File: config.mk
export PLATFORM = asap7
export DESIGN_NAME = sprite_rom_arbiter
export DESIGN_NICKNAME = d
export VERILOG_FILES = /design/src/rtl/sprite_rom_arbiter.sv
export SDC_FILE = /design/constraint.sdc
export NUM_CORES = 1
export LEC_CHECK = 0
export BUFFER_PORTS_ARGS = -buffer_cell BUFx2_ASAP7_75t_R
export CORE_UTILIZATION = 55
export CORNER = TC
export DETAILED_ROUTE_END_ITERATION = 12
export PLACE_DENSITY = 0.92
export SLEW_MARGIN = 20
export SYNTH_ARGS = -nofsm -noshare
export SYNTH_HDL_FRONTEND = slang
export SYNTH_SLANG_ARGS = --single-unit
export TNS_END_PERCENT = 20
File: constraint.sdc
# times in ps, capacitances in fF
create_clock -name clk -period 730 [get_ports clk]
set_clock_uncertainty 10 [all_clocks]
set_input_delay 109.5 -clock clk [delete_from_list [all_inputs] [get_ports clk]]
set_output_delay 109.5 -clock clk [all_outputs]
set_load 5 [all_outputs]
File: src/rtl/sprite_rom_arbiter.sv
// sprite_rom_arbiter: round-robin burst arbiter sharing one async-read sprite ROM, with registered pixel output.
module sprite_rom_arbiter #(
  parameter int ADDRESS = 10,
  parameter int COLOR_BITS = 24,
  parameter int N_REQ = 4,
  parameter int BURST = 32,
  parameter logic [COLOR_BITS-1:0] KEY = 24'hFF00FF,
  localparam int IW = N_REQ > 1 ? $clog2(N_REQ) : 1,
  localparam int CW = BURST > 1 ? $clog2(BURST) : 1
) (
  input  logic                     clk,
  input  logic                     rst,
  input  logic [N_REQ-1:0]         req,
  input  logic [N_REQ*ADDRESS-1:0] req_addr,
  output logic [N_REQ-1:0]         gnt,
  output logic [ADDRESS-1:0]       rom_addr,
  input  logic [COLOR_BITS-1:0]    rom_dout,
  output logic                     pix_valid,
  output logic [COLOR_BITS-1:0]    pix_data,
  output logic [IW-1:0]            pix_id,
  output logic                     pix_opaque,
  output logic                     pix_last,
  output logic                     busy
);
  localparam logic [0:0] S_IDLE = 1'b0;
  localparam logic [0:0] S_BURST = 1'b1;
  logic [0:0] state;
  logic [IW-1:0] ptr, own, win;
  logic [CW-1:0] cnt;
  logic [ADDRESS-1:0] base;
  logic found;
  always_comb begin
    found = 1'b0;
    win = '0;
    for (int i = 0; i < N_REQ; i++)
      if (!found && req[IW'((int'(ptr) + i) % N_REQ)]) begin
        found = 1'b1;
        win = IW'((int'(ptr) + i) % N_REQ);
      end
  end
  // gnt is combinational, so it is gated by rst to read 0 during reset
  assign gnt = (state == S_IDLE && found && !rst) ? N_REQ'(1) << win : '0;
  assign busy = state == S_BURST;
  assign rom_addr = busy ? base + ADDRESS'(cnt) : '0;
  always_ff @(posedge clk or posedge rst)
    if (rst) begin
      state <= S_IDLE;
      ptr <= '0;
      own <= '0;
      cnt <= '0;
      base <= '0;
      pix_valid <= 1'b0;
      pix_data <= '0;
      pix_id <= '0;
      pix_opaque <= 1'b0;
      pix_last <= 1'b0;
    end else begin
      pix_valid <= busy;
      pix_data <= busy ? rom_dout : '0;
      pix_id <= busy ? own : '0;
      pix_last <= busy && cnt == CW'(BURST - 1);
      pix_opaque <= busy && rom_dout != KEY;
      if (state == S_IDLE) begin
        if (found) begin
          state <= S_BURST;
          base <= req_addr[win*ADDRESS +: ADDRESS];
          own <= win;
          cnt <= '0;
          ptr <= win == IW'(N_REQ - 1) ? '0 : win + 1'b1;
        end
      end else begin
        cnt <= cnt + 1'b1;
        if (cnt == CW'(BURST - 1)) state <= S_IDLE;
      end
    end
endmodule

Word level (Yosys, flattened, before mapping)
Cells that the tools add are included.

cells by class
  $mul = 1
  reductions and logical operators = 13
  eq/ne operators = 3
  bitwise logic cells = 1
  $add $sub $neg = 6
  magnitude comparators = 4
  muxes and demuxes = 30
  shift operators = 2

operators by type and width
  cell                  number
  $shiftx 40x7->10      1
  $mux 24               1
  $ne 24x24->1 const B  1
  $lt 2x4->1 const B    4
  $mux 1                15
  $mux 2                6
  $add 10x5->10         1
  $mux 10               1
  $mux 5                2
  $bmux 1 s2            4
  $logic_and 1x1->1     7
  $add 5x1->5 const B   1
  $eq 5x5->1 const B    1
  $mul 2x3->5 const B   1
  $add 2x1->2 const B   2
  $add 2x2->2 const B   2
  $logic_not 1->1       4
  $mux 4                1
  $shl 1x2->4 const A   1
  $eq 2x2->1 const B    1
  $reduce_and 2->1      1
  $reduce_bool 2->1     1
  $not 1->1             1

word-level totals
  register bits after elaboration = 49
  input port bits = 70
  logic and storage cells = 70
  output and inout port bits = 44

Depth between registers and ports, before layout
Gate-level depths: netlist of the first run.

  word-level depth = 16
  depth in mapped cells = 7
  gate-level depth less buffers = 6

Worst setup path before layout of the first run
OpenSTA, ideal clock, no wires.

  path type = input port to output port
  from = in rst
  to = out gnt[0]
  slack = 243.5 ps
  buffers on the path = 0
  cell stages on the path = 3
  arrival time = 367.0 ps
  data required time = 610.5 ps
  path through = INVx1 > AND3x1 > AND3x1

on the way
  word-level cells in the longest chain between the ends = 3

RTL lines
  what                              RTL line  source
  start: declaration                12        input logic rst,
  $logic_not 1->1 (no source line)  -
  $logic_and 1x1->1                 42        assign gnt = (state == S_IDLE && found && !rst) ? N_REQ'(1) << win : '0;
  $mux 4                            42
  end: declaration                  15        output logic [N_REQ-1:0] gnt,

Every way passes these cells.

Worst setup path in the final report of the first run
  from = reg ptr[0]
  to = out gnt[3]

on the way
  word-level cells in the longest chain between the ends = 16
  elaborated cells between the ends (all ways) = 33
  classes of those cells = add/sub: 3; shift: 1; mux: 21; reduce/logical: 8

RTL lines
  what                                                                  RTL line  source
  start: declaration                                                    28        logic [IW-1:0] ptr, own, win;
  start signal: assignment                                              69        ptr <= win == IW'(N_REQ - 1) ? '0 : win + 1'b1;
  parallel branches: the longest is 15 deep, another holds $add 2x1->2  -
  $mux 4 (*)                                                            42

Mark *: on every way between the ends. The select of a mux whose other input is x is not followed.

==> reports/metrics.cfg, run 1 <==
[floorplan]
die_w_um=10.6
initial_core_util_pct=56.8
io_pins=114
rows=31
die_h_um=10.6
dieArea_um2=112
coreArea_um2=71.4

[global_routing]
grt_pass1_wl_mm=1.30
grt_max_degree=51
grt_pass1_vias=2909
overflow=0
grtUsageTotal_pct=8.89

[power_and_ir_drop]
vdd_drop_max_mv=2.06
swShare_pct=43.8
power.internal_uw=234
seq_power_share_pct=31.1
netSwitchingPower_uw=183
pwr-share-clk_pct=8.5
powerDensity_nw_per_um2=8000
p_leak_uw=0.0341
combPwrFrac_pct=60.4

[cells_and_area]
final_area_um2=52.1
utilization_pct=73.0
n_fill_cell=371
num-nets-final=507
antenna_cells=0
drive_above_1_share_pct=50.1
area_delta_synth_final_pct=28.6

[sta]
setup_viol=0
setup_tns_ps=0
max_clock_freq_ghz=1.91
max-slew-margin-rel_pct=27.2
whs_ps=47.4
timing.final.ws_setup_ps=206
fin_crit_sh_pct=71.8
worst_slew_pin_slew_ps=233
rsz0062_at_grt=no
drv_slew=0
hold_viol_final=0
fin_crit_ps=524

[setup_path]
cp_cell_sequence=AOI221x1, OAI21x1, NOR2x1, AND2x2, BUFx2
cp-end-kind=output port
critPathBufInv=1
critPathMaxFanout=13
cp_slowest_cell=DFFASRHQNx1
cp_data_arrival_time_ps=404
slowest_delay_ps=80
startpoint_type=flip-flop
worstPathRequired_ps=611
critical_path.top_delay_family=compound AO/OA/AOI/OAI gates
crit_type=reg -> out
r2r_slack_ps=344

[clocking]
cts_tree=done
cts_setup_buffers=0
numCtsBuffers=5
ctsResizeCount=0
clock-sinks=49
htreeDepth=2
clockBufferDepth=2
hold_buffers=0
clk_latency_ps=58
cts-root-buf=BUFx2
path_clk_slew_ps=44

[synth]
synth_async_sr_flop_share_pct=100
synth_cell_types=33
syn_area_um2=40.5
synth_area_per_cell_um2=0.143
syn_inst=283
synth_warnings=1
ys_seq_area_share_pct=45.8
ys.flop_type=DFFASRHQNx1
synth-seq-cells=49

[status]
status=finished, final reports clean

[routing]
route.detailed.drc=0
vias=3031
post_drt_wl_per_cell_um=1.59
drt-total-wl_um=794
firstDrtPassIters=4
viasPerCell=6.07
drtAntennaViolNets=0
drt_iter0_markers=69

[placed_design]
dp_hpwl_um=653
post-place-ws_ps=225
place_area_um2=51.5
io_buffer_count=113
finalWeightedCongestion=0.549

[hold_path]
hold_class=reg -> reg

[job]
maxCapViolCount=0

==> synthesized netlist by cell type, drive strengths merged (5+ instances only) <==
cell type | instances | area share [%]
OA211 | 14 | 4.0
INV | 44 | 4.9
AND2 | 38 | 8.2
AO222 | 10 | 4.3
AO21 | 24 | 5.5
BUF | 16 | 3.1
NOR2 | 22 | 4.9
OA21 | 7 | 1.8
OAI21 | 7 | 2.0
AND3 | 8 | 1.7
NAND2 | 7 | 1.5
XOR2 | 5 | 2.0
DFFASRHQN | 49 | 46
==> worst paths after layout <==
| path | startpoint | to | cells after the start |
|---|---|---|---|
| min in group asynchronous | rst | base[8] | 3 |
| setup / recovery | ptr[0] | gnt[3] | 5 |
| hold / removal | own[1] | pix_id[1] | 1 |
| max in group asynchronous | rst | pix_data[20] | 3 |
| hold reg to reg | own[1] | pix_id[1] | 1 |
| setup reg to reg | busy | cnt[3] | 4 |
==> cell usage in the layout (no fill, tap or decap), drive strengths merged <==
cell and instances:
AND2 38, AND3 8, AND4 3, AND5 1
AO21 24, AO211 2, AO222 10, AOI21 2
AOI211 3, AOI221 1, BUF 120, DFFASRHQN 49
FA 1, INV 46, MAJ 3, NAND2 7
NOR2 22, OA21 7, OA211 14, OAI21 7
OAI22 2, OR2 3, OR3 4, OR4 3
TIEHI 49, XNOR2 3, XOR2 5
==> flip-flops by register name, indices dropped and copies added (netlist names) <==
register,cells
pix_data,24
pix_valid,1
busy,1
cnt,5
ptr,2
pix_id,2
pix_opaque,1
base,10
own,2
pix_last,1
==> worst reg2reg max path, stage delays in order (launching register included) <==
cell         delay, ps
DFFASRHQNx1        116
INVx1              124
OR2x2               64
OA211x2             44
AOI21x1             14
==> per-layer routing <==
metal,wire (µm),vias to the layer above,global-route usage [%]
M1,-,1197,-
M2,239,1609,17.9
M3,371,195,17.5
M4,153,30,5.62
M5,29,0,2.60
M6,0,0,0
M7,0,-,0
==> through the flow <==
step                total power [µW]  cells
floorplan                        343    331
global placement                 381    491
detailed placement               385    491
CTS                              418    499
global route                     432    499
finish                           417    499
==> final cells by class <==
class                   instances  area [µm²]  share of cell area [%]
multi-input cells             173        18.7                    35.9
flip-flops and latches         49        18.6                    35.6
clock buffers                   6       0.437                   0.839
repair buffers                114        8.33                    16.0
well taps                      62        1.81                    3.47
clock inverters                 2       0.175                   0.336
tie cells                      49        2.14                    4.11
inverters                      44        1.98                    3.80
==> cells by family after synthesis <==
group	count (synthesis)	synth area share (%)
and+or+nand+nor	89	19.6
AOI/OAI and AO/OA	72	21.8
buffers and inverters	60	7.98
DFF	49	45.8
xor gates and xnor gates	8	3.16
adders and majority gates	4	1.47
other	1	0.108
==> power by group through the flow <==
stage	clock (µW)	sequential, µW	combinational, µW
final	35.5	130	252
after global routing	37.5	132	263
after CTS	35.4	130	253
after detailed placement	0	132	253
after global placement	0	131	250
after floorplan	0	123	220
Power figures use the tool's default switching activity.
==> run 2, diff against run 1 <==
--- a/config.mk
+++ b/config.mk
@@ -6,10 +6,10 @@
 export NUM_CORES = 1
 export LEC_CHECK = 0
 export BUFFER_PORTS_ARGS = -buffer_cell BUFx2_ASAP7_75t_R
-export CORE_UTILIZATION = 55
+export CORE_UTILIZATION = 51
 export CORNER = TC
 export DETAILED_ROUTE_END_ITERATION = 12
-export PLACE_DENSITY = 0.92
+export PLACE_DENSITY = 0.87
 export SLEW_MARGIN = 20
 export SYNTH_ARGS = -nofsm -noshare
 export SYNTH_HDL_FRONTEND = slang
==> constraint.sdc (replaced) <==
# times in ps, capacitances in fF
create_clock -name clk -period 490 [get_ports clk]
set_clock_uncertainty 10 [all_clocks]
set_input_delay 73.5 -clock clk [delete_from_list [all_inputs] [get_ports clk]]
set_output_delay 73.5 -clock clk [all_outputs]
set_load 5 [all_outputs]
==> reports/metrics.cfg, run 2 (synthesis gave the netlist of run 1 again) <==
[sta]
rsz0062_at_grt=no  ; unchanged
setup_tns_ps=0  ; unchanged
setup_viol=0  ; unchanged
drv_slew=0  ; unchanged
fin_crit_sh_pct=93.5
worst_slew_pin_slew_ps=148  ; was 233 ps
fin_crit_ps=458
max-slew-margin-rel_pct=53.9  ; was 27.2%
whs_ps=14.0  ; was 47.4 ps
max_clock_freq_ghz=2.18
hold_viol_final=0  ; unchanged

[cells_and_area]
largest_register=pix_data  ; unchanged
final_cell_mix=BUFx2 (119), DFFASRHQNx1 (49), TIEHIx1 (49)  ; unchanged
seq_area_um2=18.6  ; unchanged
num-nets-final=510  ; was 507
drive_above_1_share_pct=50.5  ; was 50.1%
final_common_cell=BUFx2  ; unchanged
multi_input_area_um2=18.7  ; unchanged
utilization_pct=68.6  ; was 73.0%
largest_register_ffs=24  ; unchanged
n_fill_cell=405  ; was 371
largestRegisters=pix_data x24, base x10, cnt x5  ; unchanged
area_delta_synth_final_pct=29.4  ; was 28.6%
antenna_cells=0  ; unchanged

[routing]
vias=2962  ; was 3031
post_drt_wl_per_cell_um=1.58  ; was 1.59 µm
drt-total-wl_um=796  ; was 794 µm
firstDrtPassIters=3  ; was 4
route.detailed.drc=0  ; unchanged
wl_m4_um=129  ; was 153 µm
drt-m2-wl_um=271  ; was 239 µm
drt_iter0_markers=96  ; was 69
m3_length_um=367  ; was 371 µm
viasPerCell=5.88  ; was 6.07
drtAntennaViolNets=0  ; unchanged

[job]
maxCapViolCount=0  ; unchanged

[setup_path]
critPathMaxFanout=13  ; unchanged
cp_slowest_cell=DFFASRHQNx1  ; unchanged
startpoint_type=flip-flop  ; unchanged
worstPathRequired_ps=407  ; was 611 ps
cp-end-kind=output port  ; unchanged
cp_data_arrival_time_ps=375  ; was 404 ps
cp_cell_sequence=NAND2x1, OA211x2, OAI21x1, NOR2x1, AND2x2, BUFx2  ; was AOI221x1, OAI21x1, NOR2x1, AND2x2, BUFx2
crit_type=reg -> out  ; unchanged
slowest_delay_ps=80  ; about the same

[global_routing]
grt.m4_usage_pct=5.35  ; was 5.62%
grtUsagem3_pct=16.5  ; was 17.5%
grt_pass1_vias=2935  ; was 2909
gr-max-usage-layer=M2  ; unchanged
use_m2_pct=17.3  ; was 17.9%
grt_max_degree=50  ; was 51
grt_pass1_wl_mm=1.34  ; was 1.30 mm
grtUsageTotal_pct=8.43  ; was 8.89%
overflow=0  ; unchanged

[clocking]
clk_latency_ps=60  ; was 58 ps
numCtsBuffers=5  ; unchanged
hold_buffers=0  ; unchanged
cts_setup_buffers=0  ; unchanged
clockBufferDepth=2  ; unchanged
path_clk_slew_ps=49  ; was 44 ps
cts_tree=done  ; unchanged
ctsResizeCount=0  ; unchanged
clock-sinks=49  ; unchanged
cts-root-buf=BUFx2  ; unchanged
htreeDepth=2  ; unchanged

[status]
status=finished, final reports clean  ; unchanged

[floorplan]
dieArea_um2=119  ; was 112 µm²
initial_core_util_pct=53.0  ; was 56.8%
coreArea_um2=76.5  ; was 71.4 µm²
io_pins=114  ; unchanged
rows=32  ; was 31
die_w_um=10.9  ; was 10.6 µm
die_h_um=10.9  ; was 10.6 µm

[power_and_ir_drop]
powerDensity_nw_per_um2=11900  ; was 8000 nW/µm²
power.internal_uw=351  ; was 234 µW
swShare_pct=43.7  ; was 43.8%
combPwrFrac_pct=60.8  ; was 60.4%
pwr-share-clk_pct=8.5  ; about the same
power.total_uw=623  ; was 417 µW
p_leak_uw=0.0346  ; was 0.0341 µW
vdd_drop_max_mv=3.01  ; was 2.06 mV
seq_power_share_pct=30.8  ; was 31.1%
netSwitchingPower_uw=272  ; was 183 µW

[placed_design]
io_buffer_count=113  ; unchanged
finalWeightedCongestion=0.533  ; was 0.549
dp_hpwl_um=674  ; was 653 µm

[hold_path]
hold_class=in -> reg  ; was reg -> reg

-- run 2: cell types whose count changed in the layout (fill, tap and decap cells not counted) --
cell and change:
BUFx3 +3
-- run 2: power by group through the flow --
| stage | Combinational (µW) | Clock, µW | Sequential (µW) |
|---|---|---|---|
| 2_1_floorplan | 328 | 0 | 183 |
| 3_3_place_gp | 377 | 0 | 194 |
| 3_5_place_dp | 381 | 0 | 196 |
| 4_1_cts | 381 | 53.3 | 192 |
| 5_1_grt | 396 | 56.7 | 195 |
| 6_report | 378 | 52.8 | 192 |
-- run 2: layer usage --
metal	part of all wire [%]	vias up
M2	34	1538
M4	16	29
M7	0	-
M3	46	192
M5	3.4	0
M6	0	0
M1	-	1203
-- run 2: layout make-up --
class	instances	area share, %
clock buffers	6	0.834
clock inverters	2	0.334
inverters	44	3.78
multi-input cells	173	35.6
flip-flops and latches	49	35.4
well taps	64	3.56
tie cells	49	4.09
repair buffers	117	16.4
-- run 2: per-stage QoR --
step,instances,setup WS (ps),area [µm²]
after floorplan,331,75.5,42.6
after global placement,496,83.3,51.8
after detailed placement,496,77.3,51.8
after CTS,504,30.4,52.5
after global routing,504,12.9,52.5
final,504,31.6,52.5
-- run 2: final timing paths --
| path | end | startpoint | slack, ps | depth (start not counted) |
|---|---|---|---|---|
| worst max-delay path | gnt[3] | ptr[0] | 32 | 6 |
| worst min-delay path | pix_data[21] | rom_dout[21] | 14 | 2 |
| worst max register to register | base[1] | ptr[0] | 147 | 6 |
| worst min register to register | pix_id[1] | own[1] | 47 | 1 |
| max in group asynchronous | pix_data[1] | rst | 384 | 3 |
| min in group asynchronous | cnt[1] | rst | 41 | 3 |
-- run 2: critical path, delay by kind of cell (launching register included) --
kind,cells,cell delay [ps]
AND/OR/NAND/NOR,3,104
AO/OA/AOI/OAI,2,103
flip-flops,1,80
buffers and inverters,1,27
